<file path="config.mk">
export PLATFORM = ihp-sg13g2
export DESIGN_NAME = fp_dec_bcd_flat
export DESIGN_NICKNAME = d
export VERILOG_FILES = /design/src/rtl/fp_dec_pkg.sv /design/src/rtl/fp_dec_bcd_if.sv /design/src/rtl/dd_step.sv /design/src/rtl/fp_dec_bcd.sv /design/src/flat_wrapper.sv
export SDC_FILE = /design/constraint.sdc
export NUM_CORES = 1
export LEC_CHECK = 0
export ABC_AREA = 1
export BUFFER_PORTS_ARGS = -buffer_cell sg13g2_buf_2
export CAP_MARGIN = 20
export CORE_MARGIN = 20
export CORE_UTILIZATION = 50
export DETAILED_ROUTE_END_ITERATION = 6
export PLACE_DENSITY = 0.73
export RECOVER_POWER = 50
export SLEW_MARGIN = 0
export SYNTH_ARGS = -nofsm -noshare
export SYNTH_HDL_FRONTEND = slang
export SYNTH_SLANG_ARGS = --single-unit
</file>
<file path="constraint.sdc">
create_clock -name CLK -period 1.4 [get_ports CLK]
set_input_delay 0 -clock CLK [delete_from_list [all_inputs] [get_ports CLK]]
set_output_delay 0 -clock CLK [all_outputs]
set_load 0.01 [all_outputs]
</file>
<file path="src/rtl/fp_dec_pkg.sv">
// fp_dec_bcd shared definitions.
// Widths and FSM encoding for the BCD stage.
package fp_dec_pkg;

  localparam int W_IN   = 20;
  localparam int N_FRAC = 7;
  localparam int N_INT  = 2;
  localparam int N_EXP  = 3;
  localparam int BCD_W  = 4;
  localparam int W_NG   = 5;
  localparam int W_LT   = 9;
  localparam int CNT_W  = 5;

  typedef enum logic [1:0] {
    ST_IDLE,
    ST_CONV,
    ST_DONE
  } state_t;

endpackage

</file>
<file path="src/rtl/fp_dec_bcd_if.sv">
// Handshake bundle between FPchange,
// the BCD stage and the formatter.
interface fp_dec_bcd_if;
  import fp_dec_pkg::*;

  logic                      in_valid;
  logic                      in_ready;
  logic [W_NG-1:0]           nguyen;
  logic [W_IN-1:0]           le;
  logic [W_LT-1:0]           lt;
  logic                      out_valid;
  logic                      out_ready;
  logic [BCD_W*N_INT-1:0]    int_bcd;
  logic [BCD_W*N_FRAC-1:0]   frac_bcd;
  logic                      exp_sign;
  logic [BCD_W*N_EXP-1:0]    exp_bcd;

  modport master (
    output in_valid,
    output nguyen,
    output le,
    output lt,
    output out_ready,
    input  in_ready,
    input  out_valid,
    input  int_bcd,
    input  frac_bcd,
    input  exp_sign,
    input  exp_bcd
  );

  modport slave (
    input  in_valid,
    input  nguyen,
    input  le,
    input  lt,
    input  out_ready,
    output in_ready,
    output out_valid,
    output int_bcd,
    output frac_bcd,
    output exp_sign,
    output exp_bcd
  );

endinterface

</file>
<file path="src/rtl/dd_step.sv">
// One double-dabble iteration:
// add 3 to nibbles >= 5, then shift left.
module dd_step
  import fp_dec_pkg::*;
#(
  parameter int N_DIG = 2
) (
  input  logic [BCD_W*N_DIG-1:0] bcd_i,
  input  logic [W_IN-1:0]        bin_i,
  output logic [BCD_W*N_DIG-1:0] bcd_o,
  output logic [W_IN-1:0]        bin_o
);

  logic [BCD_W*N_DIG-1:0] adj;

  // nibble correction before the shift
  always_comb begin
    adj = bcd_i;
    for (int d = 0; d < N_DIG; d++) begin
      if (bcd_i[d*BCD_W +: BCD_W] >= 4'd5) begin
        adj[d*BCD_W +: BCD_W] =
          bcd_i[d*BCD_W +: BCD_W] + 4'd3;
      end
    end
  end

  assign {bcd_o, bin_o} = {adj, bin_i} << 1;

endmodule

</file>
<file path="src/rtl/fp_dec_bcd.sv">
// BCD stage: integer, fraction and exponent
// to packed BCD, one shift per clock.
module fp_dec_bcd
  import fp_dec_pkg::*;
(
  input  logic         CLK,
  input  logic         RST,
  fp_dec_bcd_if.slave  io,
  output logic         busy
);

  localparam int WI = BCD_W*N_INT;
  localparam int WF = BCD_W*N_FRAC;
  localparam int WE = BCD_W*N_EXP;

  state_t           state;
  logic [CNT_W-1:0] cnt;
  logic [W_IN-1:0]  sh_int;
  logic [W_IN-1:0]  sh_frac;
  logic [W_IN-1:0]  sh_exp;
  logic [WI-1:0]    bcd_int;
  logic [WF-1:0]    bcd_frac;
  logic [WE-1:0]    bcd_exp;
  logic             sign_q;
  logic             ov_q;

  logic [WI-1:0]    nx_bint;
  logic [WF-1:0]    nx_bfrac;
  logic [WE-1:0]    nx_bexp;
  logic [W_IN-1:0]  nx_sint;
  logic [W_IN-1:0]  nx_sfrac;
  logic [W_IN-1:0]  nx_sexp;

  logic [W_LT:0]    lt_ext;
  logic [W_LT:0]    lt_abs;

  // 10-bit magnitude so -256 maps to 256
  assign lt_ext = {io.lt[W_LT-1], io.lt};
  assign lt_abs = io.lt[W_LT-1] ? -lt_ext
                                : lt_ext;

  assign io.in_ready  = (state == ST_IDLE);
  assign io.out_valid = ov_q;
  assign io.int_bcd   = bcd_int;
  assign io.frac_bcd  = bcd_frac;
  assign io.exp_bcd   = bcd_exp;
  assign io.exp_sign  = sign_q;

  dd_step #(.N_DIG(N_INT)) u_int (
    .bcd_i (bcd_int),
    .bin_i (sh_int),
    .bcd_o (nx_bint),
    .bin_o (nx_sint)
  );

  dd_step #(.N_DIG(N_FRAC)) u_frac (
    .bcd_i (bcd_frac),
    .bin_i (sh_frac),
    .bcd_o (nx_bfrac),
    .bin_o (nx_sfrac)
  );

  dd_step #(.N_DIG(N_EXP)) u_exp (
    .bcd_i (bcd_exp),
    .bin_i (sh_exp),
    .bcd_o (nx_bexp),
    .bin_o (nx_sexp)
  );

  // accept, convert for W_IN steps, hand off
  always_ff @(posedge CLK or negedge RST) begin
    if (!RST) begin
      state    <= ST_IDLE;
      cnt      <= '0;
      sh_int   <= '0;
      sh_frac  <= '0;
      sh_exp   <= '0;
      bcd_int  <= '0;
      bcd_frac <= '0;
      bcd_exp  <= '0;
      sign_q   <= 1'b0;
      ov_q     <= 1'b0;
      busy     <= 1'b0;
    end else begin
      unique case (state)
        ST_IDLE: begin
          if (io.in_valid) begin
            sh_int   <= W_IN'(io.nguyen);
            sh_frac  <= io.le;
            sh_exp   <= W_IN'(lt_abs);
            sign_q   <= io.lt[W_LT-1];
            bcd_int  <= '0;
            bcd_frac <= '0;
            bcd_exp  <= '0;
            cnt      <= '0;
            busy     <= 1'b1;
            state    <= ST_CONV;
          end
        end
        ST_CONV: begin
          sh_int   <= nx_sint;
          sh_frac  <= nx_sfrac;
          sh_exp   <= nx_sexp;
          bcd_int  <= nx_bint;
          bcd_frac <= nx_bfrac;
          bcd_exp  <= nx_bexp;
          cnt      <= cnt + 1'b1;
          if (cnt == CNT_W'(W_IN-1)) begin
            busy  <= 1'b0;
            ov_q  <= 1'b1;
            state <= ST_DONE;
          end
        end
        ST_DONE: begin
          if (io.out_ready) begin
            ov_q  <= 1'b0;
            state <= ST_IDLE;
          end
        end
        default: begin
          state <= ST_IDLE;
        end
      endcase
    end
  end

endmodule

</file>
<file path="src/flat_wrapper.sv">
// flat-port wrapper written by rule: the top's interface ports become plain ports
module fp_dec_bcd_flat import fp_dec_pkg::*;
  (CLK, RST, busy, io_in_valid, io_nguyen, io_le, io_lt, io_out_ready, io_in_ready, io_out_valid, io_int_bcd, io_frac_bcd, io_exp_sign, io_exp_bcd);
  fp_dec_bcd_if io_i ();
  input  logic CLK;
  input  logic RST;
  output logic busy;
  input wire logic [$bits(io_i.in_valid)-1:0] io_in_valid;
  input wire logic [$bits(io_i.nguyen)-1:0] io_nguyen;
  input wire logic [$bits(io_i.le)-1:0] io_le;
  input wire logic [$bits(io_i.lt)-1:0] io_lt;
  input wire logic [$bits(io_i.out_ready)-1:0] io_out_ready;
  output wire logic [$bits(io_i.in_ready)-1:0] io_in_ready;
  output wire logic [$bits(io_i.out_valid)-1:0] io_out_valid;
  output wire logic [$bits(io_i.int_bcd)-1:0] io_int_bcd;
  output wire logic [$bits(io_i.frac_bcd)-1:0] io_frac_bcd;
  output wire logic [$bits(io_i.exp_sign)-1:0] io_exp_sign;
  output wire logic [$bits(io_i.exp_bcd)-1:0] io_exp_bcd;
  assign io_i.in_valid = io_in_valid;
  assign io_i.nguyen = io_nguyen;
  assign io_i.le = io_le;
  assign io_i.lt = io_lt;
  assign io_i.out_ready = io_out_ready;
  assign io_in_ready = io_i.in_ready;
  assign io_out_valid = io_i.out_valid;
  assign io_int_bcd = io_i.int_bcd;
  assign io_frac_bcd = io_i.frac_bcd;
  assign io_exp_sign = io_i.exp_sign;
  assign io_exp_bcd = io_i.exp_bcd;
  fp_dec_bcd u_core (.CLK(CLK), .RST(RST), .io(io_i), .busy(busy));
endmodule
</file>
# Word-level counts from Yosys, hierarchy flattened
# Index checks and enable logic that the tools add are counted.
word_totals:
  ramBits: 0
  register_bits: 118
  latch_bits: 0
  output_inout_bits: 52
  rom_bits: 0
  n_memories: 0
  word_cells: 88
classes:
  n_eq_ne: 6
  div_mod_pow: 0
  magnitude_cmp: 12
  n_shift: 0
  n_reduce_logical: 8
  mul: 0
  n_addsub: 14
  bitwise_logic: 0
  mux: 37
op_table:
  columns: ["operator", "n"]
  rows:
  - ["$pmux W20 S2", 3]
  - ["$mux W20", 3]
  - ["$pmux W28 S2", 1]
  - ["$ge A4 B3 Y1 const B", 12]
  - ["$add A4 B2 Y4 const B", 9]
  - ["$mux W4", 9]
  - ["$mux W28", 1]
  - ["$pmux W12 S2", 1]
  - ["$pmux W8 S2", 1]
  - ["$mux W12", 1]
  - ["$mux W10", 1]
  - ["$neg A10 Y10", 1]
  - ["$pmux W5 S2", 1]
  - ["$add A3 B2 Y3 const B", 3]
  - ["$mux W3", 3]
  - ["$reduce_and A3 Y1", 3]
  - ["$mux W8", 1]
  - ["$mux W2", 3]
  - ["$pmux W2 S3", 1]
  - ["$add A5 B1 Y5 const B", 1]
  - ["$eq A5 B5 Y1 const B", 1]
  - ["$mux W5", 1]
  - ["$mux W1", 4]
  - ["$ne A2 B2 Y1 const B", 2]
  - ["other kinds (7)", 10]

# Logic depth before layout (Yosys ltp)
# Gate-level depths: netlist of the first run.
logic_depth:
  ltp_word: 4
  mapped_depth: 10

# Cells and area by module
# A second synthesis of the first run with hierarchy kept.
unflattened:
  hier_cells: 809
  hier_area_um2: 11752.5
modules_own_cells:
  columns: ["module", "cells_each", "seq_area_each_um2", "n_inst", "area_per_inst_um2"]
  rows:
  - ["fp_dec_bcd", 578, 5780.7, 1, 9595.2]
  - ["dd_step at u_core.u_frac", 119, 0.0, 1, 1197.5]
  - ["dd_step at u_core.u_exp", 63, 0.0, 1, 547.9]
  - ["dd_step at u_core.u_int", 49, 0.0, 1, 411.9]

# Least setup slack after synthesis of the first run
# OpenSTA, ideal clock, no wires.
synth_path:
  path_kind: "reg-to-reg"
  from: "register u_core.state[0]"
  to: "register u_core.sh_frac[17]"
  path_slack_ps: 494
  arrival_ps: 778
  stages_incl_launch_ff: 11
  n_path_buf: 4
  period_less_slack_ps: 906
  cell_sequence: "dfrbpq_1 > buf_8 > inv_4 > nor2_2 > buf_8 > inv_4 > buf_8 > buf_8 > o21ai_1 > nand2_1 > o21ai_1"
synth_via:
  elab_chain_cells: 3
  elab_cells_between_ends: 6
  cone_classes: "2 x eq/ne; 1 x mux; 3 x reduce/logical"
synth_lines:
  columns: ["element", "line_no", "rtl"]
  rows:
  - ["start, declared", "fp_dec_bcd.sv:16", "state_t state;"]
  - ["start signal, assigned", "fp_dec_bcd.sv:73", "state <= ST_IDLE;"]
  - ["start signal, assigned", "fp_dec_bcd.sv:97", "state <= ST_CONV;"]
  - ["start signal, assigned", "fp_dec_bcd.sv:111", "state <= ST_DONE;"]
  - ["$eq A2 B1 Y1 / $logic_not A2 Y1 (equally long branches)", "fp_dec_bcd.sv:85", "unique case (state)"]
  - ["$reduce_bool A2 Y1 (no source line) / $ne A2 B2 Y1 (equally long branches)", null, null]
  - ["$reduce_and A2 Y1 (no source line)", null, null]
  - ["end signal, assigned", "fp_dec_bcd.sv:89", "sh_frac <= io.le;"]
  - ["end signal, assigned", "fp_dec_bcd.sv:102", "sh_frac <= nx_sfrac;"]
  - ["end, declared", "fp_dec_bcd.sv:19", "logic [W_IN-1:0] sh_frac;"]
# Several ways; a longest one is shown, not always the timed one.
# A chain may end at the register's enable or synchronous reset.

# Final worst setup path of the first run
layout_path:
  from: "register u_core.state[0]"
  to: "register u_core.sh_frac[5]"
# The elaborated chain is that of the path after synthesis.

==> results of run 1 <==
-- layer usage --
metal / track usage [%] / wire length [um] / share of wire (%) / vias to the layer above
Metal5: 0 / 6 / 0.028 / -
Metal3: 13.3 / 9320 / 44 / 171
Metal4: 0.226 / 860 / 4.0 / 4
Metal1: - / - / - / 2720
Metal2: 21.7 / 11100 / 52 / 2383
-- state kept, by name, indices dropped and copies added (netlist names) --
name	count
u_core.io.out_valid	1
u_core.state	2
u_core.busy	1
u_core.cnt	5
u_core.sh_frac	20
u_core.sh_int	20
u_core.sh_exp	20
u_core.io.exp_bcd	12
u_core.io.exp_sign	1
u_core.io.frac_bcd	28
u_core.io.int_bcd	8
-- power by group through the flow --
stage / logic, uW / registers, uW / clock network, uW
global placement: 3740 / 7310 / 0
floorplan: 2670 / 7310 / 0
global route: 4430 / 7460 / 4950
detailed placement: 3920 / 7360 / 0
CTS: 4040 / 7350 / 4770
finish: 3910 / 7340 / 4730
-- worst reg2reg max path: stages (launching register included) --
cell and delay (ns):
dfrbpq_1 0.27, inv_4 0.07, a21oi_2 0.18, buf_1 0.21
buf_1 0.20, nand2_1 0.09, o21ai_1 0.04
-- final timing paths --
check / end / slack [ns] / startpoint
setup / recovery: u_core.sh_frac[5] / 0.21 / u_core.state[0]
hold / removal: u_core.sh_exp[8] / 0.04 / io_lt[3]
setup reg to reg: u_core.sh_frac[5] / 0.21 / u_core.state[0]
hold reg to reg: u_core.sh_int[10] / 0.28 / u_core.sh_int[9]
max in group asynchronous: u_core.io.frac_bcd[23] / 0.53 / RST
min in group asynchronous: u_core.cnt[1] / 0.35 / RST
-- layout make-up --
type | count | area (um^2) | area share (%)
sequential | 118 | 5780 | 43.1
multi-input combinational | 417 | 3680 | 27.4
timing repair buffer | 195 | 1840 | 13.7
clock buffer | 49 | 1500 | 11.2
inverter | 99 | 555 | 4.14
clock inverter | 10 | 54.4 | 0.406
-- per-stage QoR --
| step | cells | instance area, um^2 | hold slack (ns) | power [uW] | setup slack, ns |
|---|---|---|---|---|---|
| after floorplan | 666 | 10500 | 0.0811 | 9980 | 0.494 |
| after global placement | 793 | 11400 | 0.148 | 11100 | 0.273 |
| after detailed placement | 793 | 11400 | 0.152 | 11300 | 0.223 |
| after CTS | 888 | 13500 | 0.00596 | 16200 | 0.211 |
| after global routing | 888 | 13400 | 0.0450 | 16800 | 0.0711 |
| final | 888 | 13400 | 0.0379 | 16000 | 0.207 |
-- layout by cell type (no fill, tap or decap), types with 12 or more instances in the layout --
master | synthesis | final
dlygate4sd3_1 | 0 | 36
nor2_1 | 23 | 23
buf_2 | 13 | 40
nand3_1 | 33 | 33
a21o_1 | 13 | 13
a21oi_1 | 36 | 36
buf_1 | 3 | 117
buf_8 | 8 | 34
inv_1 | 96 | 106
nand2_1 | 136 | 136
o21ai_1 | 129 | 129
dfrbpq_1 | 118 | 118
buf_16 | 0 | 16
a22oi_1 | 12 | 12
-- logic make-up (layout without fill, tap and decap cells) --
family,Yosys count,in the layout,synth area share [%]
flip-flops,118,118,55.3
AO/OA/AOI/OAI,193,193,17.5
buffers and inverters,131,353,9.56
AND/OR/NAND/NOR,217,217,16.6
XOR/XNOR,6,6,0.833
multiplexers,1,1,0.173
==> summary.txt, run 1 <==
Outcome
  – Status: finished, violations left
  – Failing checks: max-fanout violations

Synthesis
  – Synth top area cells: dfrbpq_1 (55%), o21ai_1 (11%), nand2_1 (9.4%)
  – Yosys cell types: 27
  – Avg Cell Area, Syn: 15.7 um^2
  – Ys Warns: 1
  – Area leader, netlist: dfrbpq_1
  – Synthesized area: 10500 um^2
  – Synth top area share: 55.3%
  – Mapped Nets: 704
  – Synth top cells by count: nand2_1 (136), o21ai_1 (129), dfrbpq_1 (118)
  – Syn Inst Count: 666
  – Primary FF master, synth: dfrbpq_1
  – Register area share after synthesis: 55.3%
  – Most instantiated library cell after synthesis: nand2_1
  – Seq cells post-synth: 118

Final layout
  – Final Net Count: 918
  – Final core area utilization: 66.4%
  – Fraction of layout cells with a size suffix above 1: 11.5%
  – Synth-to-Final Area Change: 28.2%
  – Filler instances: 967
  – Antenna diode count: 0

Timing
  – Tcrit/Tclk final: 85.2%
  – Fmax: 838 MHz
  – Measured slew at the worst slew-check pin: 0.243 ns
  – RSZ-0062 raised after global routing: no
  – Tmin final: 1.19 ns
  – Clock Skew: 0.00776 ns
  – Slew Limit Fails: 0
  – Max-fanout violation count: 1
  – Setup violations, final: 0
  – Setup TNS: 0 ns
  – Final hold vios: 0
  – Max-slew headroom at the worst pin: 90.3%

Clock tree
  – Resized Gates After CTS: 0
  – CTS tree: done
  – Clock Latency Late Sink: 0.37 ns
  – TritonCTS Sinks: 118
  – H-tree Lvls: 5
  – TritonCTS Buffers: 49
  – Max Buffers Root-to-Sink: 3
  – Root Driver: buf_8
  – Setup bufs post-CTS: 0
  – Worst-path clk slew: 0.02 ns
  – Hold Buf Count CTS: 36

Pwr
  – Logic pwr share: 24.5%
  – Clock power share: 29.6%
  – Sequential Power Share: 45.9%
  – P_sw: 4370 uW
  – P_int: 11600 uW
  – Switching share of power: 27.4%
  – Pleak: 0.531 uW
  – Pwr Density: 1190 nW/um^2
  – VDD IR max: 21.2 mV

Placed design
  – DP Wirelength: 14900 um
  – I/O Buffers: 89
  – Placer Congestion: 0.517

Critical path
  – Critical path peak fanout: 8
  – Crit path kind: reg2reg
  – Worst Reg-to-Reg Cells: 6
  – Cell family contributing the most delay on the critical path: buffers and inverters
  – CP most frequent cell: buf_1
  – Crit-path cells: inv_4 -> a21oi_2 -> buf_1 -> buf_1 -> nand2_1 -> o21ai_1
  – CP required: 1.63 ns
  – Setup crit end kind: flop
  – Worst path bufs/invs: 3
  – Stages on the worst setup path: 6
  – Max incr delay on CP: 0.27 ns
  – Worst EP arrival: 1.42 ns
  – CP Launch Type: flop
  – CP max-delay cell: dfrbpq_1

Detailed routing
  – DRC: 0
  – Vias per cell: 5.94
  – Total Wirelength: 21300 um
  – Drt first pass iters: 5
  – DRT iter0 DRCs: 292
  – Avg WL per Cell: 23.9 um
  – DRT antenna net count: 0
  – Vias post-DR: 5278

Worst hold path
  – Min-delay worst type: in2reg
  – Min-Delay Path Depth: 6

Die
  – # Taps: 0
  – CORE AREA: 20200 um^2
  – Initial Util: 51.8%
  – Die area: 34100 um^2
  – Die width: 185 um
  – # IOs: 90
  – # rows: 37
  – Die Y: 185 um

Job
  – # Max-Cap Violations: 0

GRT
  – Vias in the first global route: 5276
  – All-layer global routing usage: 8.55%
  – Grt ovf: 0
  – First-pass GRT wire length: 34000 um
  – Initial antenna violation count: 0
  – Largest net degree at the start of global routing: 17
Power figures use the tool's default switching activity.
==> run 2, diff against run 1 <==
- PLACE_DENSITY: 0.73 -> 0.72
- SYNTH_HIERARCHICAL: not set -> 1
==> summary.txt, run 2 <==
Critical path
  – Reg2reg setup slack: 0.13 ns (-0.07 ns)
  – Worst Reg-to-Reg Cells: 8 (+2)
  – R2R Path End: u_core/sh_frac[12]
  – CP Launch Type: flop
  – Critical path peak fanout: 8 (unchanged)
  – CP most frequent cell: buf_1
  – Worst path bufs/invs: 5 (+2)
  – Crit-path cells: inv_1 -> nor2_2 -> inv_8 -> nand2_2 -> inv_16 -> buf_1 -> buf_1 -> a22oi_1
  – CP required: 1.62 ns (about the same)
  – Max incr delay on CP: 0.23 ns (-0.04 ns)
  – Setup crit end kind: flop
  – Crit Reg-Reg Startpoint: u_core/state[0]
  – Worst EP arrival: 1.49 ns (+0.07 ns)
  – Crit path kind: reg2reg
  – Cell family contributing the most delay on the critical path: buffers and inverters
  – CP max-delay cell: dfrbpq_1

Synthesis
  – Yosys cell types: 29 (+7.4%)
  – Seq cells post-synth: 118 (unchanged)
  – Synthesized area: 11800 um^2 (+12%)
  – Synth top cells by count: nand2_1 (136), inv_1 (128), dfrbpq_1 (118)
  – Ys Warns: 7 (+6)
  – Mapped Nets: 847 (+20%)
  – Synth top area share: 49.2% (-6.1 points)
  – Primary FF master, synth: dfrbpq_1
  – Synth top area cells: dfrbpq_1 (49%), nand2_1 (8.4%), o21ai_1 (8.0%)
  – Area leader, netlist: dfrbpq_1
  – Register area share after synthesis: 49.2% (-6.1 points)
  – Avg Cell Area, Syn: 14.5 um^2 (-7.5%)
  – Most instantiated library cell after synthesis: nand2_1
  – Syn Inst Count: 809 (+21%)

Job
  – # Max-Cap Violations: 0 (unchanged)

Pwr
  – VDD IR max: 23.5 mV (+11%)
  – Pwr Density: 1140 nW/um^2 (-4.0%)
  – Pleak: 0.624 uW (+18%)
  – Design Power: 16400 uW (+2.6%)

GRT
  – Largest net degree at the start of global routing: 17 (unchanged)
  – Vias in the first global route: 5267 (-0.17%)
  – Initial antenna violation count: 0 (unchanged)
  – First-pass GRT wire length: 32300 um (-5.3%)
  – Grt ovf: 0 (unchanged)
  – All-layer global routing usage: 7.40% (-1.1 points)

Clock tree
  – H-tree Lvls: 5 (unchanged)
  – CTS tree: done
  – TritonCTS Sinks: 118 (unchanged)
  – Root Driver: buf_8
  – Max Buffers Root-to-Sink: 3 (unchanged)
  – TritonCTS Buffers: 49 (unchanged)
  – Clock Latency Late Sink: 0.36 ns (about the same)
  – Worst-path clk slew: 0.02 ns (about the same)

Detailed routing
  – Drt first pass iters: 4 (-1)
  – Total Wirelength: 20300 um (-4.7%)
  – Vias per cell: 5.36 (-9.8%)
  – DRT iter0 DRCs: 240 (-18%)
  – Avg WL per Cell: 21.0 um (-12%)
  – Wire length on Metal3: 8920 um (-4.2%)
  – DRT antenna net count: 0 (unchanged)
  – Metal2 WL: 11000 um (-0.96%)
  – Metal4 wire len: 356 um (-59%)
  – DRC: 0 (unchanged)
  – Vias post-DR: 5184 (-1.8%)

Placed design
  – DP Wirelength: 14300 um (-4.4%)
  – Cell total after placement: 871 (+9.8%)
  – Placer Congestion: 0.531 (+2.6%)
  – Pre-CTS setup slack: 0.119 ns (-0.104 ns)
  – I/O Buffers: 89 (unchanged)

Final layout
  – Final Net Count: 997 (+8.6%)
  – Antenna diode count: 0 (unchanged)
  – Fraction of layout cells with a size suffix above 1: 22.0% (+11 points)
  – Non-filler cells in the finished layout: 967 (+8.9%)
  – Most common cell after layout, fill and taps aside: inv_1
  – Max reg flops: 28 (unchanged)
  – Commonest cells after routing, fill and taps aside: inv_1 (138), nand2_1 (136), dfrbpq_1 (118)
  – Synth-to-Final Area Change: 22.0%

Die
  – Initial Util: 52.1% (+0.30 points)
  – Die width: 193 um (+4.7%)
  – CORE AREA: 22600 um^2 (+12%)
  – Die Y: 193 um (+4.7%)
  – Die area: 37400 um^2 (+9.6%)
  – # Taps: 0 (unchanged)
  – # IOs: 90 (unchanged)
  – # rows: 39 (+5.4%)

Timing
  – Setup slack after layout: 0.133 ns (-0.0742 ns)
  – Max-fanout violation count: 1 (unchanged)
  – Tcrit/Tclk final: 90.5% (+5.3 points)
  – Final hold vios: 0 (unchanged)
  – Setup TNS: 0 ns (unchanged)
  – RSZ-0062 raised after global routing: no
  – Slew Limit Fails: 0 (unchanged)
  – Measured slew at the worst slew-check pin: 0.240 ns (-0.00317 ns)
  – Clock Skew: 0.00372 ns (-0.00404 ns)
  – Setup violations, final: 0 (unchanged)
  – Max-slew headroom at the worst pin: 90.4% (+0.13 points)
  – Tmin final: 1.27 ns (+0.0742 ns)
  – Fmax: 789 MHz (-5.9%)

Worst hold path
  – Min-delay worst type: in2async

Outcome
  – Failing checks: max-fanout violations
  – Status: finished, violations left
## run 2: worst max path at each step
stage	startpoint	to	slack (ns)	depth (start not counted)
2_1_floorplan	u_core/state[0]	u_core/cnt[2]	0.46	10
3_3_place_gp	u_core/state[0]	u_core/io.exp_bcd[5]	0.17	7
3_5_place_dp	u_core/state[0]	u_core/sh_int[14]	0.12	7
4_1_cts	u_core/state[0]	u_core/sh_frac[5]	0.09	7
5_1_grt	u_core/state[0]	u_core/io.frac_bcd[9]	0.006	7
6_report	u_core/state[0]	u_core/sh_frac[12]	0.13	8
## run 2: timing repair
item,CTS,global route
endpoints found under the setup margin,0,5
hold endpoints to repair,37,0
setup buffers,0,0
gates resized for setup,0,3
hold buffers,37,0
## run 2: power by group
part / internal [uW] / total, uW / switching (uW)
clock network: 3400 / 4750 / 1350
registers: 6640 / 7370 / 723
logic: 1800 / 4280 / 2480
## run 2: final cells by class
cell class                 count  area (um^2)
timing repair buffer         195         1900
clock buffer                  49         1500
clock inverter                10         54.4
inverter                     155         1020
fill                        1153         8240
sequential                   118         5780
tie                            3         21.8
multi-input combinational    437         4050
## run 2: logic make-up (layout without fill, tap and decap cells)
| logic type | Yosys count | in the layout | share of synthesized area [%] |
|---|---|---|---|
| buffers and inverters | 251 | 409 | 16.1 |
| other | 3 | 3 | 0.185 |
| AO/OA/AOI/OAI | 167 | 167 | 13.7 |
| XOR/XNOR | 25 | 25 | 3.09 |
| AND/OR/NAND/NOR | 245 | 245 | 17.7 |
| flip-flops | 118 | 118 | 49.2 |
## run 2: per-stage QoR
| step | cell area (um^2) | utilization, % | hold WS, ns |
|---|---|---|---|
| 2_1_floorplan | 11800 | - | 0.0790 |
| 3_3_place_gp | 12200 | 54.1 | 0.150 |
| 3_5_place_dp | 12200 | 54.1 | 0.159 |
| 4_1_cts | 14400 | 63.7 | 0.0424 |
| 5_1_grt | 14300 | 63.5 | 0.132 |
| 6_report | 14300 | 63.5 | 0.104 |
## run 2: layer usage
metal	track usage (%)	share of wire, %	vias up
Metal5	0	0.069	-
Metal4	0	1.8	2
Metal3	11.7	44	63
Metal2	18.6	54	2278
Metal1	-	-	2841
==> run 3, diff against run 2 <==
- clock period: 1.4 -> 1.25 ns (I/O delays scaled with it)
==> summary.txt, run 3 (synthesized netlist as in run 2, its figures left out) <==
Critical path
  – Crit Reg-Reg Startpoint: u_core/state[1]
  – R2R Path End: u_core/sh_frac[16]
  – CP Launch Type: flop
  – Crit. Startpoint: u_core/state[1]
  – Worst Reg-to-Reg Cells: 7 (-1)
  – Crit path kind: reg2reg
  – Critical path peak fanout: 8 (unchanged)
  – Reg2reg setup slack: 0.11 ns (-0.03 ns)
  – Setup crit end kind: flop
  – Worst EP arrival: 1.37 ns (-0.12 ns)
  – CP required: 1.48 ns (-0.14 ns)

Pwr
  – Design Power: 18400 uW (+12%)
  – Pleak: 0.619 uW (-0.84%)
  – Sequential Power Share: 44.8% (about the same)
  – Clock power share: 28.8% (-0.2 points)
  – Logic pwr share: 26.4% (+0.3 points)
  – Switching share of power: 27.8% (about the same)
  – Pwr Density: 1280 nW/um^2 (+12%)
  – VDD IR max: 17.1 mV (-27%)
  – P_sw: 5110 uW (+12%)
  – P_int: 13300 uW (+12%)

Timing
  – Tcrit/Tclk final: 91.4% (+0.92 points)
  – Setup violations, final: 0 (unchanged)
  – Clock Skew: 0.00412 ns (+0.000399 ns)
  – Final hold vios: 0 (unchanged)
  – Max-fanout violation count: 1 (unchanged)
  – Slew Limit Fails: 0 (unchanged)
  – Measured slew at the worst slew-check pin: 0.233 ns (-0.00735 ns)
  – Tmin final: 1.14 ns (-0.124 ns)
  – Setup slack after layout: 0.107 ns (-0.0258 ns)
  – Max-slew headroom at the worst pin: 90.7% (+0.29 points)
  – Fmax: 875 MHz (+11%)

GRT
  – Metal2 Resource Use GR: 19.0% (+0.32 points)
  – All-layer global routing usage: 7.47% (+0.074 points)
  – Grt Metal3 use: 11.7% (about the same)
  – Metal4 usage: 0% (unchanged)
  – First-pass GRT wire length: 32600 um (+1.1%)
  – Initial antenna violation count: 0 (unchanged)
  – Grt ovf: 0 (unchanged)
  – Gr busiest metal: Metal2
  – Vias in the first global route: 5272 (+0.095%)
  – Largest net degree at the start of global routing: 17 (unchanged)

Outcome
  – Status: finished, violations left
  – Failing checks: max-fanout violations

Placed design
  – DP Wirelength: 14400 um (+0.70%)
  – Post-DP Area: 12300 um^2 (+0.39%)
  – Placer Congestion: 0.532 (+0.26%)
  – Cell total after placement: 879 (+0.92%)
  – I/O Buffers: 89 (unchanged)
  – Pre-CTS setup slack: 0.0524 ns (-0.0664 ns)

Die
  – Die width: 193 um (unchanged)
  – Die area: 37400 um^2 (unchanged)
  – Die Y: 193 um (unchanged)
  – # Taps: 0 (unchanged)
  – Initial Util: 52.1% (unchanged)
  – # IOs: 90 (unchanged)
  – # rows: 39 (unchanged)
  – CORE AREA: 22600 um^2 (unchanged)

Detailed routing
  – Vias per cell: 5.31 (-0.86%)
  – Avg WL per Cell: 20.8 um (-0.73%)
  – DRT antenna net count: 0 (unchanged)
  – DRC: 0 (unchanged)
  – Drt first pass iters: 4 (unchanged)
  – Vias post-DR: 5182 (-0.039%)
  – Total Wirelength: 20300 um (about the same)
  – DRT iter0 DRCs: 274 (+14%)

Clock tree
  – Worst-path clk slew: 0.02 ns (about the same)
  – Setup bufs post-CTS: 0 (unchanged)
  – H-tree Lvls: 5 (unchanged)
  – Max Buffers Root-to-Sink: 3 (unchanged)
  – TritonCTS Buffers: 49 (unchanged)
  – Root Driver: buf_8
  – CTS tree: done
  – TritonCTS Sinks: 118 (unchanged)
  – Clock Latency Late Sink: 0.36 ns (about the same)

Worst hold path
  – Min-delay worst type: in2reg
  – Min-Delay Path Depth: 3
  – Hold EP: u_core/io.out_valid
  – Hold wc startpoint: io_out_ready

Final layout
  – Final Cell Area: 14400 um^2 (+0.28%)
  – Commonest cells after routing, fill and taps aside: inv_1 (138), nand2_1 (136), dfrbpq_1 (118)
  – Fraction of layout cells with a size suffix above 1: 21.6% (-0.39 points)
  – Non-filler cells in the finished layout: 975 (+0.83%)
  – Antenna diode count: 0 (unchanged)
  – Synth-to-Final Area Change: 22.3%
  – Final core area utilization: 63.7% (+0.18 points)
  – Most common cell after layout, fill and taps aside: inv_1
  – Final Net Count: 1005 (+0.80%)
  – Max reg flops: 28 (unchanged)

Job
  – # Max-Cap Violations: 0 (unchanged)
run 3: cell types whose count changed in the layout (fill, tap and decap cells not counted), sizes merged:
cell and delta:
buf +8
run 3: worst max path at each step:
stage | end | cells after the start | slack (ns)
floorplan | u_core/cnt[2] | 10 | 0.31
global placement | u_core/sh_frac[6] | 7 | 0.08
detailed placement | u_core/sh_frac[1] | 7 | 0.05
CTS | u_core/sh_frac[9] | 7 | 0.05
global route | u_core/io.frac_bcd[16] | 7 | -0.006
finish | u_core/sh_frac[16] | 7 | 0.11
run 3: what timing repair did:
item / 4_1_cts / 5_1_grt
hold buffers: 38 / 0
endpoints found under the setup margin: 0 / 35
endpoints found under the hold margin: 41 / 0
gates resized for setup: 0 / 2
run 3: cell type report:
| class | count | area [um^2] |
|---|---|---|
| sequential | 118 | 5780 |
| clock inverter | 10 | 54.4 |
| inverter | 155 | 1020 |
| tie | 3 | 21.8 |
| timing repair buffer | 203 | 1940 |
| multi-input combinational | 437 | 4050 |
| clock buffer | 49 | 1500 |
| fill | 1165 | 8200 |
run 3: worst max-delay path: stages, from the launching register on:
cell and delay, ns:
dfrbpq_1 0.20, nor2_2 0.08, inv_8 0.04, buf_2 0.13, buf_1 0.19, buf_1 0.18
o21ai_1 0.10, a22oi_1 0.09
run 3: power groups by stage:
stage / clock, uW / sequential [uW] / combinational [uW]
6_report: 5290 / 8230 / 4860
5_1_grt: 5550 / 8390 / 5500
4_1_cts: 5330 / 8260 / 4940
3_5_place_dp: 0 / 8280 / 4820
3_3_place_gp: 0 / 8270 / 4690
2_1_floorplan: 0 / 8200 / 3810
run 3: metrics by stage:
step                      hold WS, ns  TNS [ns]
after global routing            0.153  -0.00680
after detailed placement        0.163         0
after floorplan                0.0790         0
after CTS                       0.142         0
final                           0.164         0
after global placement          0.156         0
run 3: per-layer routing:
metal / up-vias / wire, um
Metal1: 2877 / -
Metal2: 2257 / 11300
Metal3: 48 / 8830
Metal4: 0 / 185
Metal5: - / 0
